===== config.mk =====
export PLATFORM = asap7
export DESIGN_NAME = id_ex_stage
export DESIGN_NICKNAME = d
export VERILOG_FILES = /design/src/rtl/id_ex_stage_pkg.sv /design/src/rtl/id_ex_stage_hazard_unit.sv /design/src/rtl/id_ex_stage.sv
export SDC_FILE = /design/constraint.sdc
export NUM_CORES = 1
export LEC_CHECK = 0
export CELL_PAD_IN_SITES_DETAIL_PLACEMENT = 0
export CELL_PAD_IN_SITES_GLOBAL_PLACEMENT = 1
export CORE_UTILIZATION = 50
export CORNER = WC
export CTS_BUF_LIST = BUFx4_ASAP7_75t_R BUFx8_ASAP7_75t_R
export DETAILED_ROUTE_END_ITERATION = 6
export DONT_BUFFER_PORTS = 1
export PLACE_DENSITY_LB_ADDON = 0.1
export SYNTH_ARGS = -nofsm -noshare
export SYNTH_HDL_FRONTEND = slang
export SYNTH_HIERARCHICAL = 1
export SYNTH_MINIMUM_KEEP_SIZE = 0
export SYNTH_SLANG_ARGS = --single-unit

===== constraint.sdc =====
# times in ps, capacitances in fF
create_clock -name clk -period 1180 [get_ports clk]
set_input_delay 236 -clock clk [delete_from_list [all_inputs] [get_ports clk]]
set_output_delay 236 -clock clk [all_outputs]
set_load 5 [all_outputs]

===== src/rtl/id_ex_stage_pkg.sv =====
// ---------------------------------------------------------------------------
// id_ex_stage_pkg
// Purpose : Shared definitions for the ID/EX pipeline stage and its hazard
//           unit. Holds the ALU operation encodings, the datapath and
//           register-index widths, and the packed control bundle that
//           travels from ID to EX.
// Contents: alu_op_t  - ALU operation encodings
//           DW, RW    - datapath / register-index widths
//           ctrl_t    - control bundle, BUBBLE = all-zero (no side effect)
// ---------------------------------------------------------------------------
package id_ex_stage_pkg;

  localparam int DW = 32;
  localparam int RW = 5;

  typedef enum logic [3:0] {
    ALU_ADD = 4'b0000,
    ALU_AND = 4'b0010,
    ALU_OR  = 4'b0011
  } alu_op_t;

  typedef struct packed {
    logic [3:0] ALUCtrl;
    logic       Branch;
    logic       MemRead;
    logic       MemWrite;
    logic       RegWrite;
    logic       MemtoReg;
    logic       RegDst;
    logic       ALUSrc;
  } ctrl_t;

  // A bubble clears every control bit, so nothing downstream writes state.
  localparam ctrl_t BUBBLE = '0;

endpackage


===== src/rtl/id_ex_stage_hazard_unit.sv =====
// ---------------------------------------------------------------------------
// hazard_unit
// Purpose : Combinational load-use detection between the instruction in EX
//           and the instruction in ID. Kept separate so a forwarding unit
//           can reuse the same comparison logic.
// Ports   : exValid, exMemRead, exRt   - registered EX state
//           idValid, idRs, idRt        - ID instruction operands
//           idALUSrc, idMemWrite,
//           idBranch                   - decide whether ID reads rt
//           flush                      - branch squash (suppresses stall)
//           loadUse                    - raw load-use condition
//           hazardStall                - freeze PC and IF/ID this cycle
// ---------------------------------------------------------------------------
module hazard_unit
  import id_ex_stage_pkg::*;
#(
  parameter int RW = id_ex_stage_pkg::RW
) (
  input  logic          exValid,
  input  logic          exMemRead,
  input  logic [RW-1:0] exRt,
  input  logic          idValid,
  input  logic [RW-1:0] idRs,
  input  logic [RW-1:0] idRt,
  input  logic          idALUSrc,
  input  logic          idMemWrite,
  input  logic          idBranch,
  input  logic          flush,
  output logic          loadUse,
  output logic          hazardStall
);

  logic idUsesRt;

  // rt is a source for R-type ops (no immediate), stores and branches.
  assign idUsesRt = ~idALUSrc | idMemWrite | idBranch;

  // $0 is hard-wired zero, so a load targeting it never creates a dependency.
  assign loadUse = exValid & exMemRead & (exRt != '0) & idValid &
                   ((exRt == idRs) | (idUsesRt & (exRt == idRt)));

  // A flushed ID instruction is discarded anyway, so there is nothing to hold.
  assign hazardStall = loadUse & ~flush;

endmodule


===== src/rtl/id_ex_stage.sv =====
// ---------------------------------------------------------------------------
// id_ex_stage
// Purpose : ID/EX pipeline register of the 5-stage MIPS core. Registers the
//           decoded operands, extended immediate and control bits for EX,
//           inserts one bubble per load-use hazard, honours branch flush and
//           data-memory stall, and counts load-use bubbles (saturating).
// Ports   : clk, rst (async, active-high)
//           id_*        - decoded instruction from ID
//           flush       - squash ID instruction (taken branch)
//           mem_stall   - global freeze from data memory
//           ex_*        - registered copies presented to EX
//           hazard_stall- combinational, deasserts PC / IF/ID write
//           bubble_cnt  - saturating load-use bubble count
// ---------------------------------------------------------------------------
module id_ex_stage
  import id_ex_stage_pkg::*;
#(
  parameter int DW = id_ex_stage_pkg::DW,
  parameter int RW = id_ex_stage_pkg::RW,
  parameter int CW = 16
) (
  input  logic          clk,
  input  logic          rst,
  input  logic          id_valid,
  input  logic [DW-1:0] id_pc,
  input  logic [DW-1:0] id_rd1,
  input  logic [DW-1:0] id_rd2,
  input  logic [DW-1:0] id_imm,
  input  logic [RW-1:0] id_rs,
  input  logic [RW-1:0] id_rt,
  input  logic [RW-1:0] id_rd,
  input  logic [3:0]    id_ALUCtrl,
  input  logic          id_Branch,
  input  logic          id_MemRead,
  input  logic          id_MemWrite,
  input  logic          id_RegWrite,
  input  logic          id_MemtoReg,
  input  logic          id_RegDst,
  input  logic          id_ALUSrc,
  input  logic          flush,
  input  logic          mem_stall,
  output logic          ex_valid,
  output logic [DW-1:0] ex_pc,
  output logic [DW-1:0] ex_rd1,
  output logic [DW-1:0] ex_rd2,
  output logic [DW-1:0] ex_imm,
  output logic [RW-1:0] ex_rs,
  output logic [RW-1:0] ex_rt,
  output logic [RW-1:0] ex_rd,
  output logic [3:0]    ex_ALUCtrl,
  output logic          ex_Branch,
  output logic          ex_MemRead,
  output logic          ex_MemWrite,
  output logic          ex_RegWrite,
  output logic          ex_MemtoReg,
  output logic          ex_RegDst,
  output logic          ex_ALUSrc,
  output logic          hazard_stall,
  output logic [CW-1:0] bubble_cnt
);

  ctrl_t         idCtrl;
  ctrl_t         exCtrlReg;
  logic          exValidReg;
  logic [DW-1:0] exPcReg;
  logic [DW-1:0] exRd1Reg;
  logic [DW-1:0] exRd2Reg;
  logic [DW-1:0] exImmReg;
  logic [RW-1:0] exRsReg;
  logic [RW-1:0] exRtReg;
  logic [RW-1:0] exRdReg;
  logic [CW-1:0] bubbleCntReg;
  logic          loadUse;

  assign idCtrl = '{ALUCtrl:  id_ALUCtrl,
                    Branch:   id_Branch,
                    MemRead:  id_MemRead,
                    MemWrite: id_MemWrite,
                    RegWrite: id_RegWrite,
                    MemtoReg: id_MemtoReg,
                    RegDst:   id_RegDst,
                    ALUSrc:   id_ALUSrc};

  hazard_unit #(.RW(RW)) uHazard (
    .exValid     (exValidReg),
    .exMemRead   (exCtrlReg.MemRead),
    .exRt        (exRtReg),
    .idValid     (id_valid),
    .idRs        (id_rs),
    .idRt        (id_rt),
    .idALUSrc    (id_ALUSrc),
    .idMemWrite  (id_MemWrite),
    .idBranch    (id_Branch),
    .flush       (flush),
    .loadUse     (loadUse),
    .hazardStall (hazard_stall)
  );

  // Priority: memory stall freezes everything (including a pending load-use,
  // which simply re-evaluates once the stall drops), then flush, then
  // load-use, then normal capture.
  always_ff @(posedge clk or posedge rst) begin
    if (rst) begin
      exValidReg   <= 1'b0;
      exCtrlReg    <= BUBBLE;
      exPcReg      <= '0;
      exRd1Reg     <= '0;
      exRd2Reg     <= '0;
      exImmReg     <= '0;
      exRsReg      <= '0;
      exRtReg      <= '0;
      exRdReg      <= '0;
      bubbleCntReg <= '0;
    end else if (!mem_stall) begin
      if (flush || loadUse) begin
        exValidReg <= 1'b0;
        exCtrlReg  <= BUBBLE;
        exPcReg    <= '0;
        exRd1Reg   <= '0;
        exRd2Reg   <= '0;
        exImmReg   <= '0;
        exRsReg    <= '0;
        exRtReg    <= '0;
        exRdReg    <= '0;
        // Only genuine load-use bubbles are counted; flush bubbles are not.
        if (!flush && (bubbleCntReg != '1)) begin
          bubbleCntReg <= bubbleCntReg + CW'(1);
        end
      end else begin
        exValidReg <= id_valid;
        exCtrlReg  <= idCtrl;
        exPcReg    <= id_pc;
        exRd1Reg   <= id_rd1;
        exRd2Reg   <= id_rd2;
        exImmReg   <= id_imm;
        exRsReg    <= id_rs;
        exRtReg    <= id_rt;
        exRdReg    <= id_rd;
      end
    end
  end

  assign ex_valid    = exValidReg;
  assign ex_pc       = exPcReg;
  assign ex_rd1      = exRd1Reg;
  assign ex_rd2      = exRd2Reg;
  assign ex_imm      = exImmReg;
  assign ex_rs       = exRsReg;
  assign ex_rt       = exRtReg;
  assign ex_rd       = exRdReg;
  assign ex_ALUCtrl  = exCtrlReg.ALUCtrl;
  assign ex_Branch   = exCtrlReg.Branch;
  assign ex_MemRead  = exCtrlReg.MemRead;
  assign ex_MemWrite = exCtrlReg.MemWrite;
  assign ex_RegWrite = exCtrlReg.RegWrite;
  assign ex_MemtoReg = exCtrlReg.MemtoReg;
  assign ex_RegDst   = exCtrlReg.RegDst;
  assign ex_ALUSrc   = exCtrlReg.ALUSrc;
  assign bubble_cnt  = bubbleCntReg;

endmodule


# After elaboration in Yosys (flattened, before gate mapping)
# Index checks and enable logic that the tools add are counted.
# W data, S select, Z words.
[totals] register_bits=171 inputBits=159 out_inout_bits=172 wordCells=47
[op_classes] add_sub_neg=1 n_eq_ne=3 n_mux=9 bitwise_logic=12 n_reduce_logical=5
[op_table] op="$mux W32" n=4
[op_table] op="$add A16 B1 Y16 const B" n=1
[op_table] op="$ne A16 B16 Y1 const B" n=1
[op_table] op="$mux W5" n=3
[op_table] op="$mux W11" n=1
[op_table] op="$eq A5 B5 Y1" n=2
[op_table] op="$and A1 B1 Y1" n=6
[op_table] op="$reduce_bool A5 Y1" n=1
[op_table] op="$not A1 Y1" n=3
[op_table] op="$or A1 B1 Y1" n=3
[op_table] op="$reduce_and A3 Y1" n=1
[op_table] op="$logic_and A1 B1 Y1" n=1
[op_table] op="$logic_not A1 Y1" n=1
[op_table] op="$logic_or A1 B1 Y1" n=1
[op_table] op="$mux W1" n=1

# Logic depth before layout (Yosys ltp)
# Gate-level depths: netlist (run 1).
[logic_depth] ltp_word=8 ltp_mapped=10 depth_no_buf=9

# By module
# Netlist (run 1), hierarchy kept.
[modules_own_cells] mod="id_ex_stage" n_inst=1 cells_per_inst=754 area_each_um2=111.347 seq_area_each_um2=64.823
[modules_own_cells] mod="hazard_unit" n_inst=1 cells_per_inst=20 area_each_um2=2.858 seq_area_each_um2=0.000

# Worst setup path before layout (run 1)
# No wires, ideal clock.
[synth_timing] kind="input-to-output" from="input id_rs[0]" to="output hazard_stall" t_arrival_ps=410.8 required_ps=944.0 setup_slack_ps=533.2 path_stages=4 n_path_buf=0 cell_sequence="XNOR2x2 > AND5x2 > AO21x2 > AND3x2"
[synth_via] elab_chain_len=4
[synth_rtl] element="from (decl)" line="id_ex_stage.sv:29" rtl="input logic [RW-1:0] id_rs,"
[synth_rtl] element="$eq A5 B5 Y1" line="id_ex_stage_hazard_unit.sv:40" rtl="((exRt == idRs) | (idUsesRt & (exRt == idRt)));"
[synth_rtl] element="$or A1 B1 Y1" line="id_ex_stage_hazard_unit.sv:40"
[synth_rtl] element="$and A1 B1 Y1" line="id_ex_stage_hazard_unit.sv:39" rtl="assign loadUse = exValid & exMemRead & (exRt != '0) & idValid &"
[synth_rtl] element="$and A1 B1 Y1" line="id_ex_stage_hazard_unit.sv:43" rtl="assign hazardStall = loadUse & ~flush;"
[synth_rtl] element="to (decl)" line="id_ex_stage.sv:58" rtl="output logic hazard_stall,"
# No other way between the ends.

# Worst setup path in the final report (run 1)
[layout_timing] from="register exRtReg[2] (netlist: ex_rt[2])" to="register exRdReg[1] (netlist: ex_rd[1])"
[layout_via] elab_chain_len=6 word_cells_on_any_way=10 classes_between="eq/ne (2); mux (1); bitwise (5); reduce/logical (2)"
[layout_rtl] element="from (decl)" line="id_ex_stage.sv:70" rtl="logic [RW-1:0] exRtReg;"
[layout_rtl] element="from (signal assigned)" line="id_ex_stage.sv:137" rtl="exRtReg <= id_rt;"
[layout_rtl] element="$eq A5 B5 Y1 / $reduce_bool A5 Y1 (equally long branches)" line="id_ex_stage_hazard_unit.sv:40, id_ex_stage_hazard_unit.sv:39"
[layout_rtl] element="$and A1 B1 Y1, on equally long branches" line="id_ex_stage_hazard_unit.sv:40, id_ex_stage_hazard_unit.sv:39"
[layout_rtl] element="$or A1 B1 Y1 / $and A1 B1 Y1 (equally long branches)" line="id_ex_stage_hazard_unit.sv:40, id_ex_stage_hazard_unit.sv:39"
[layout_rtl] element="$and A1 B1 Y1 (*)" line="id_ex_stage_hazard_unit.sv:39"
[layout_rtl] element="net loadUse" line="id_ex_stage.sv:73" rtl="logic loadUse;"
[layout_rtl] element="$logic_or A1 B1 Y1 (*)" line="id_ex_stage.sv:115" rtl="if (flush || loadUse) begin"
[layout_rtl] element="$mux W5 (*)" line="id_ex_stage.sv:115"
[layout_rtl] element="to (signal assigned)" line="id_ex_stage.sv:138" rtl="exRdReg <= id_rd;"
[layout_rtl] element="to (decl)" line="id_ex_stage.sv:71" rtl="logic [RW-1:0] exRdReg;"
# The timed path passes the listed nets; every way through them passes the cells marked *.
# A chain may end at the register's enable or synchronous reset.

==> impl_metrics.tcl, run 1 <==
set metrics [dict create \
    drc_errors 0 \
    pin_count 331 \
    ys_top_cells_by_count "BUFx2, INVx1, DFFASRHQNx1" \
    rows 55 \
    grtUsageTotal_pct 9.757 \
    p_leak_nw 832.4 \
    synth-seq-cells 171 \
    min_period_over_period_pct 65.03 \
    avgSynthCellArea_sq_um 0.1476 \
    finalInstanceArea_sq_um 114.4 \
    die_area_sq_um 292.9 \
    combinationalPowerShare_pct 18.5 \
    gp_congestion 0.5682 \
    post-place-ws_ps 396.7 \
    cpMaxStageDelayCell "BUFx3" \
    seqPwrFrac_pct 44.4 \
    intPower_uw 157.0 \
    insertion_delay_ps 115 \
    worstSetupPathType "register to register" \
    die_h_microns 17.11 \
    crit_family "buffers and inverters" \
    fmax_mhz 1303 \
    cts_tree "done" \
    grt_pass1_wl_microns 3628 \
    die_x_microns 17.11 \
    post_cts_resized 0 \
    p_sw_uw 86.81 \
    syn_area_sq_um 114.2 \
    totalWireLength_microns 2443 \
    areaGrowthSynthToFinish_pct 0.1278 \
    m3_length_microns 1071 \
    routedWlPerCell_microns 2.767 \
    slowest_delay_ps 156 \
    synth_area_leaders "DFFASRHQNx1, AO32x1, BUFx2, INVx1, XNOR2x2" \
    first_global_vias 6384 \
    cp_num_buf_inv 3 \
    yosysTopAreaCellShare_pct 56.76 \
    cts.sink_count 171 \
    drt-initial-drc-count 124 \
    power_uw 244.6 \
    clkTransAtPathRegs_ps 28 \
    dp_hpwl_microns 1762 \
    hold_viol 0 \
    grt_max_degree 158 \
    numCtsBuffers 17 \
    synth_top_area_cell "DFFASRHQNx1" \
    cts_root_buf "BUFx4" \
    setup_violations 0 \
    worst_slack_ps 412.6 \
    postCtsHoldBufs 0 \
    syn_inst 774 \
    async_reset_ff_share_pct 100.0 \
    rsz0062_at_grt "no" \
    vias 6977 \
    final_util_pct 51.11 \
    ys_warn_count 33 \
    relSlewSlack_pct 15.30 \
    core_sq_um 223.7 \
    crit_chain "INVx1 > XNOR2x2 > OA31x2 > AO21x2 > AND2x2 > INVx4 > BUFx3 > AO32x1" \
    cap_violations 0 \
    wl_m4_microns 397 \
    critPathLaunchType "register" \
    postRouteAntennaNets 0 \
    drt_first_pass_iters 4 \
    fin_skew_ps 8.438 \
    wl_m2_microns 711 \
    synth_cell_types 28 \
    num-nets-final 920 \
    diodes 0 \
    drv_slew 0 \
    post_cts.repair.setup_buffers 0 \
    htreeDepth 4 \
    worstMarginPinSlew_ps 271.0 \
    portBuffers 0 \
    grt_overflow 0 \
    required_ps 1261 \
    synth_top_flop_cell "DFFASRHQNx1" \
    endpoint_kind "register" \
    tns_ps 0 \
    place_area_sq_um 110.2 \
    arrival_ps 849 \
    synth_most_common_cell "BUFx2" \
    yosysSeqAreaShare_pct 56.76 \
    worstPathMaxFanout 83 \
    clockBufferDepth 2 \
    avgViaCountPerCell 7.901 \
    post-route-min-period_ps 767.4 \
    peakVddDrop_mv 0.8299 \
    status "complete, no violations" \
    layout-drive-gt1-share_pct 8.926 \
    p_clk_share_pct 37.1 \
    p_per_area_nw_per_um2 2139 \
    worst_hold_path_type "register to register" \
    swShare_pct 35.48 \
    start_util_pct 51.05 \
]
metrics by stage:
stage / hold WS [ps] / cells
after CTS: 91.29 / 883
after floorplan: 86.68 / 944
after global routing: 95.83 / 883
final: 91.07 / 883
after detailed placement: 91.38 / 852
after global placement: 90.31 / 852
placed cells by master (no fill, tap or decap), types with 4 or more instances in the layout:
cell type and n:
OR3x1 6, OR4x2 5, AO32x1 155, INVx3 5
INVx4 5, BUFx8 16, XNOR2x2 13, NOR2x1 5
INVx6 4, TIEHIx1 171, XNOR2x1 9, OR5x1 5
DFFASRHQNx1 171, INVx1 173
worst paths after layout:
check | start | endpoint | slack, ps | depth (start not counted)
hold / removal | bubble_cnt[3] | bubble_cnt[3] | 91 | 1
setup reg to reg | ex_rt[2] | ex_rd[1] | 413 | 8
hold reg to reg | bubble_cnt[3] | bubble_cnt[3] | 91 | 1
setup / recovery | ex_rt[2] | ex_rd[1] | 413 | 8
min in group asynchronous | rst | ex_imm[14] | 131 | 1
max in group asynchronous | rst | bubble_cnt[4] | 806 | 2
power groups by stage:
stage          clock network (mW)  registers (mW)  logic, mW
2_1_floorplan                   0           0.111     0.0529
3_3_place_gp                    0           0.111     0.0450
3_5_place_dp                    0           0.111     0.0454
4_1_cts                    0.0925           0.109     0.0454
5_1_grt                    0.0966           0.109     0.0474
6_report                   0.0908           0.109     0.0453
metal layers:
layer  GRT usage (%)  vias up  share of wire [%]
M5             6.376        0                 11
M3             17.40      661                 44
M6                 0        0                  0
M4             6.545      234                 16
M2             18.71     3820                 29
M1                 -     2262                  -
M7                 0        -                  0
sequential cells by signal, summed over array words and instances, names as in the netlist, 4 cells and up:
| register | flops |
|---|---|
| bubble_cnt | 16 |
| ex_pc | 32 |
| ex_rt | 5 |
| ex_ALUCtrl | 4 |
| ex_imm | 32 |
| ex_rd1 | 32 |
| ex_rs | 5 |
| ex_rd2 | 32 |
| ex_rd | 5 |
layout make-up:
| cell class | count | area, sq um |
|---|---|---|
| Clock buffer | 17 | 2.901 |
| Multi-Input combinational cell | 220 | 26.52 |
| Inverter | 175 | 7.742 |
| Tie cell | 171 | 7.480 |
| Tap cell | 110 | 3.208 |
| Timing Repair Buffer | 5 | 0.4666 |
| Fill cell | 1140 | 109.4 |
| Clock inverter | 14 | 1.210 |
| Sequential cell | 171 | 64.82 |
cell families after synthesis:
family / count (synthesis) / share of synthesized area [%]
AOI/OAI and AO/OA: 163 / 16.71
xor gates and xnor gates: 22 / 3.204
buffers and inverters: 382 / 19.98
DFF: 171 / 56.76
other: 1 / 0.03830
and+or+nand+nor: 35 / 3.307
No activity file was read; power rests on OpenSTA's default activity.
==> inputs of run 2 (changes only) <==
Settings changed: CORE_UTILIZATION 50 to 45.
Clock period 1180 ps to 635 ps, I/O delays scaled along.
==> run 2 against run 1 <==
Cell area increased by 2.2%. Clock skew increased by 0.46 ps. Via count decreased by 2.3%. Sequential power increased by 84%. Register-to-register slack got worse by 360 ps. Non-clock buffer count increased by 9. Combinational power increased by 88%. Highest routed layer unchanged. Flip-flop and latch count unchanged.
==> impl_metrics.tcl, run 2 (synthesized netlist as in run 1, its figures left out) <==
set metrics [dict create \
    status "complete, no violations" \
    cts_root_buf "BUFx4" \
    required_ps 714 \
    pin_count 331 \
    htreeDepth 4 \
    first_global_vias 6261 \
    insertion_delay_ps 116 \
    num-nets-final 929 \
    multi_input_area_sq_um 26.52 \
    start_util_pct 45.94 \
    gp_congestion 0.5650 \
    layout-drive-gt1-share_pct 10.09 \
    worstMarginPinSlew_ps 290.4 \
    core_sq_um 248.6 \
    post_cts_resized 0 \
    power_uw 467.9 \
    setup_violations 0 \
    clkTransAtPathRegs_ps 29 \
    areaGrowthSynthToFinish_pct 2.298 \
    worst_hold_path_type "input port to asynchronous set/reset pin" \
    layout_common_cells "INVx1, DFFASRHQNx1, TIEHIx1" \
    postCtsHoldBufs 0 \
    cap_violations 0 \
    relSlewSlack_pct 9.256 \
    grtUsageTotal_pct 8.959 \
    hold_ws_ps 12.65 \
    clockBufferDepth 2 \
    tns_ps 0 \
    die_x_microns 17.93 \
    diodes 0 \
    avgViaCountPerCell 7.580 \
    grt_overflow 0 \
    cts_tree "done" \
    vias 6814 \
    ff2ff_setup_slack_ps 53 \
    die_h_microns 17.93 \
    die_area_sq_um 321.5 \
    p_leak_nw 868.6 \
    rows 58 \
    cts.sink_count 171 \
    place_area_sq_um 111.1 \
    drt_first_pass_iters 4 \
    rsz0062_at_grt "no" \
    grt_max_degree 158 \
    final_util_pct 46.99 \
    critPathLaunchType "register" \
    worstSetupPathType "register to register" \
    totalWireLength_microns 2463 \
    portBuffers 0 \
    p_per_area_nw_per_um2 4005 \
    peakVddDrop_mv 1.539 \
    endpoint_kind "register" \
    regArea_sq_um 64.82 \
    dp_hpwl_microns 1782 \
    numCtsBuffers 17 \
    worstPathMaxFanout 10 \
    min_period_over_period_pct 91.68 \
    fin_skew_ps 8.897 \
    hold_viol 0 \
    finalInstanceArea_sq_um 116.8 \
    fmax_mhz 1718 \
    grt_pass1_wl_microns 3614 \
    postRouteAntennaNets 0 \
    routedWlPerCell_microns 2.740 \
    drc_errors 0 \
    post_cts.repair.setup_buffers 0 \
    fillers 1246 \
    drv_slew 0 \
    post-route-min-period_ps 582.2 \
    drt-initial-drc-count 164 \
    final_common_cell "INVx1" \
    arrival_ps 661 \
]
==> run 2: changes by cell type in the layout (fill, tap and decap cells not counted), moves of 3 or more <==
cell / before / now
BUFx2: 2 / 9
INVx3: 5 / 1
INVx4: 5 / 2
INVx5: 0 / 5
==> run 2: worst paths after layout <==
| kind | start | cells past startpoint | endpoint |
|---|---|---|---|
| max | ex_rt[1] | 10 | bubble_cnt[14] |
| min | rst | 1 | ex_pc[0] |
| max reg2reg | ex_rt[1] | 10 | bubble_cnt[14] |
| min reg2reg | bubble_cnt[3] | 1 | bubble_cnt[3] |
| max in group asynchronous | rst | 2 | ex_rd1[2] |
| min in group clk | id_rd2[2] | 1 | ex_rd2[2] |
==> run 2: per-layer routing <==
metal	GRT usage, %	wire length, microns	vias up
M2	17.31	711	3722
M1	-	-	2280
M5	5.554	257	0
M7	0	0	-
M3	15.26	1041	626
M6	0	0	0
M4	7.084	451	186
==> run 2: layout make-up <==
type                            count  share of cell area (%)
Multi-Input combinational cell    220                   22.70
Clock buffer                       19                   2.658
Tap cell                          116                   2.895
Sequential cell                   171                   55.48
Tie cell                          171                   6.402
Inverter                          175                   6.652
Timing Repair Buffer               14                   1.335
Clock inverter                     13                   1.872
==> run 2: metrics by stage <==
step / instances / setup slack, ps
3_5_place_dp: 866 / 55.78
2_1_floorplan: 944 / 52.15
6_report: 899 / 52.82
3_3_place_gp: 866 / 60.25
4_1_cts: 898 / 48.44
5_1_grt: 899 / 34.27
==> run 2: power by group <==
group | total, mW | leakage [nW] | internal (mW) | switching, mW
registers | 0.201 | 365 | 0.196 | 0.00521
clock network | 0.182 | 80.4 | 0.0840 | 0.0976
logic | 0.0850 | 424 | 0.0193 | 0.0653
total | 0.468 | 869 | 0.299 | 0.168
==> run 2: critical path, cell delays in order (launching register included) <==
cell	delay [ps]
DFFASRHQNx1	87
INVx1	43
XNOR2x1	47
AND5x2	62
AO21x2	29
AND2x2	41
INVx4	15
OR4x1	62
BUFx2	52
OR5x1	85
XNOR2x1	21
==> inputs of run 3 (changes only) <==
Settings changed: CORE_MARGIN set to 0.5.
==> run 3 against run 2 <==
Register-to-register slack got worse by 3 ps. Cell count fell by 0.22%. Largest cell class unchanged. Sequential share of layout area rose by 0.29 points. Clock-buffer cell count fell by 2. Die area fell by 11%. Combinational power fell by 0.8%. Maximum frequency fell by 0.47%. First-iteration DRC count fell by 4.3%. Core utilization fell by 0.25 points. Hold slack improved by 1.6 ps. Flip-flop and latch count did not move. Setup slack got worse by 2.7 ps.
==> impl_metrics.tcl, run 3 (synthesized netlist as in run 1, its figures left out) <==
set metrics [dict create \
    crit_chain "INVx1 > XNOR2x2 > OA31x2 > AO21x2 > AND2x2 > INVx4 > BUFx6f > AO32x1" \
    status "complete, no violations" \
    rows 58 \
    grt_overflow 0 \
    crit_family "compound AO/OA/AOI/OAI gates" \
    relSlewSlack_pct 7.637 \
    avgViaCountPerCell 7.658 \
    first_global_vias 6356 \
    cp.depth 8 \
    drt-initial-drc-count 157 \
    worstMarginPinSlew_ps 295.6 \
    tns_ps 0 \
    diodes 0 \
    ff2ff_setup_slack_ps 50 \
    grt_max_degree 158 \
    areaGrowthSynthToFinish_pct 1.762 \
    worstPathMaxFanout 131 \
    post-route-min-period_ps 584.9 \
    rr_endpoint "ex_imm[24]" \
    layout-drive-gt1-share_pct 9.859 \
    cp_num_buf_inv 3 \
    clockBufferDepth 2 \
    cpMaxStageDelayCell "BUFx6f" \
    postRouteAntennaNets 0 \
    cts.sink_count 171 \
    fmax_mhz 1710 \
    final_common_cell "INVx1" \
    layout_common_cells "INVx1, DFFASRHQNx1, TIEHIx1" \
    slowest_delay_ps 92 \
    cp-endpoint "ex_imm[24]" \
    worst_hold_path_type "input port to asynchronous set/reset pin" \
    core_sq_um 248.6 \
    post_cts_resized 0 \
    dp_hpwl_microns 1616 \
    routedWlPerCell_microns 2.571 \
    arrival_ps 665 \
    grtUsageTotal_pct 9.482 \
    postCtsHoldBufs 0 \
    die_x_microns 16.93 \
    endpoint_kind "register" \
    htreeDepth 4 \
    hold_ws_ps 14.24 \
    insertion_delay_ps 117 \
    totalWireLength_microns 2306 \
    fillers 1280 \
    p_leak_nw 851.0 \
    hold_viol 0 \
    drv_slew 0 \
    cap_violations 0 \
    cts_tree "done" \
    reg2reg_depth 8 \
    drt_first_pass_iters 4 \
    required_ps 715 \
    setup_violations 0 \
    num-nets-final 928 \
    numCtsBuffers 17 \
    portBuffers 0 \
    cp-startpoint "ex_rt[2]" \
    start_util_pct 45.94 \
    critPathLaunchType "register" \
    r2r-start "ex_rt[2]" \
    cts_root_buf "BUFx4" \
    clkTransAtPathRegs_ps 29 \
    pin_count 331 \
    rsz0062_at_grt "no" \
    worstSetupPathType "register to register" \
    gp_congestion 0.5621 \
    die_h_microns 16.93 \
    p_per_area_nw_per_um2 3975 \
    min_period_over_period_pct 92.11 \
    vias 6869 \
    grt_pass1_wl_microns 3417 \
    peakVddDrop_mv 1.367 \
    fin_skew_ps 9.278 \
    post_cts.repair.setup_buffers 0 \
    drc_errors 0 \
    die_area_sq_um 286.6 \
]
run 3: cell types whose count changed in the layout (fill, tap and decap cells not counted), sizes merged:
cell and delta:
BUF -3, INV +1
run 3: report_power, final:
part	internal, mW	switching, mW
clock network	0.0797	0.0967
logic	0.0189	0.0650
registers	0.196	0.00523
run 3: how the worst min path moves through the flow:
stage | start | slack, ps | end
2_1_floorplan | bubble_cnt[3] | 87 | bubble_cnt[3]
3_3_place_gp | bubble_cnt[3] | 91 | bubble_cnt[3]
3_5_place_dp | bubble_cnt[3] | 93 | bubble_cnt[3]
4_1_cts | id_rd2[12] | 13 | ex_rd2[12]
5_1_grt | id_rd1[19] | 5 | ex_rd1[19]
6_report | rst | 14 | ex_pc[3]
run 3: layout make-up:
class / count / area (sq um) / area share [%]
timing repair buffer: 13 / 1.123 / 0.9660
clock inverter: 14 / 2.216 / 1.907
inverter: 175 / 7.771 / 6.687
tap: 116 / 3.383 / 2.911
tie: 171 / 7.480 / 6.436
clock buffer: 17 / 2.901 / 2.497
multi-input combinational: 220 / 26.52 / 22.82
sequential: 171 / 64.82 / 55.78
run 3: routing by layer:
layer  vias up  GRT usage (%)  wire length [microns]
M6           0              0                      0
M3         680          16.63                    989
M2        3702          19.80                    699
M7           -              0                      0
M5           2          5.503                    228
M1        2280              -                      -
M4         205          5.835                    388
run 3: metrics by stage:
stage / total power, mW / area (sq um) / setup slack, ps / cells / utilization, %
after global routing: 0.4772 / 116.2 / 34.65 / 897 / 46.75
after CTS: 0.4658 / 116.2 / 51.89 / 897 / 46.75
after global placement: 0.2891 / 111.1 / 61.41 / 866 / 44.69
after floorplan: 0.3032 / 121.7 / 52.15 / 944 / -
after detailed placement: 0.2899 / 111.1 / 56.41 / 866 / 44.69
final: 0.4620 / 116.2 / 50.08 / 897 / 46.75
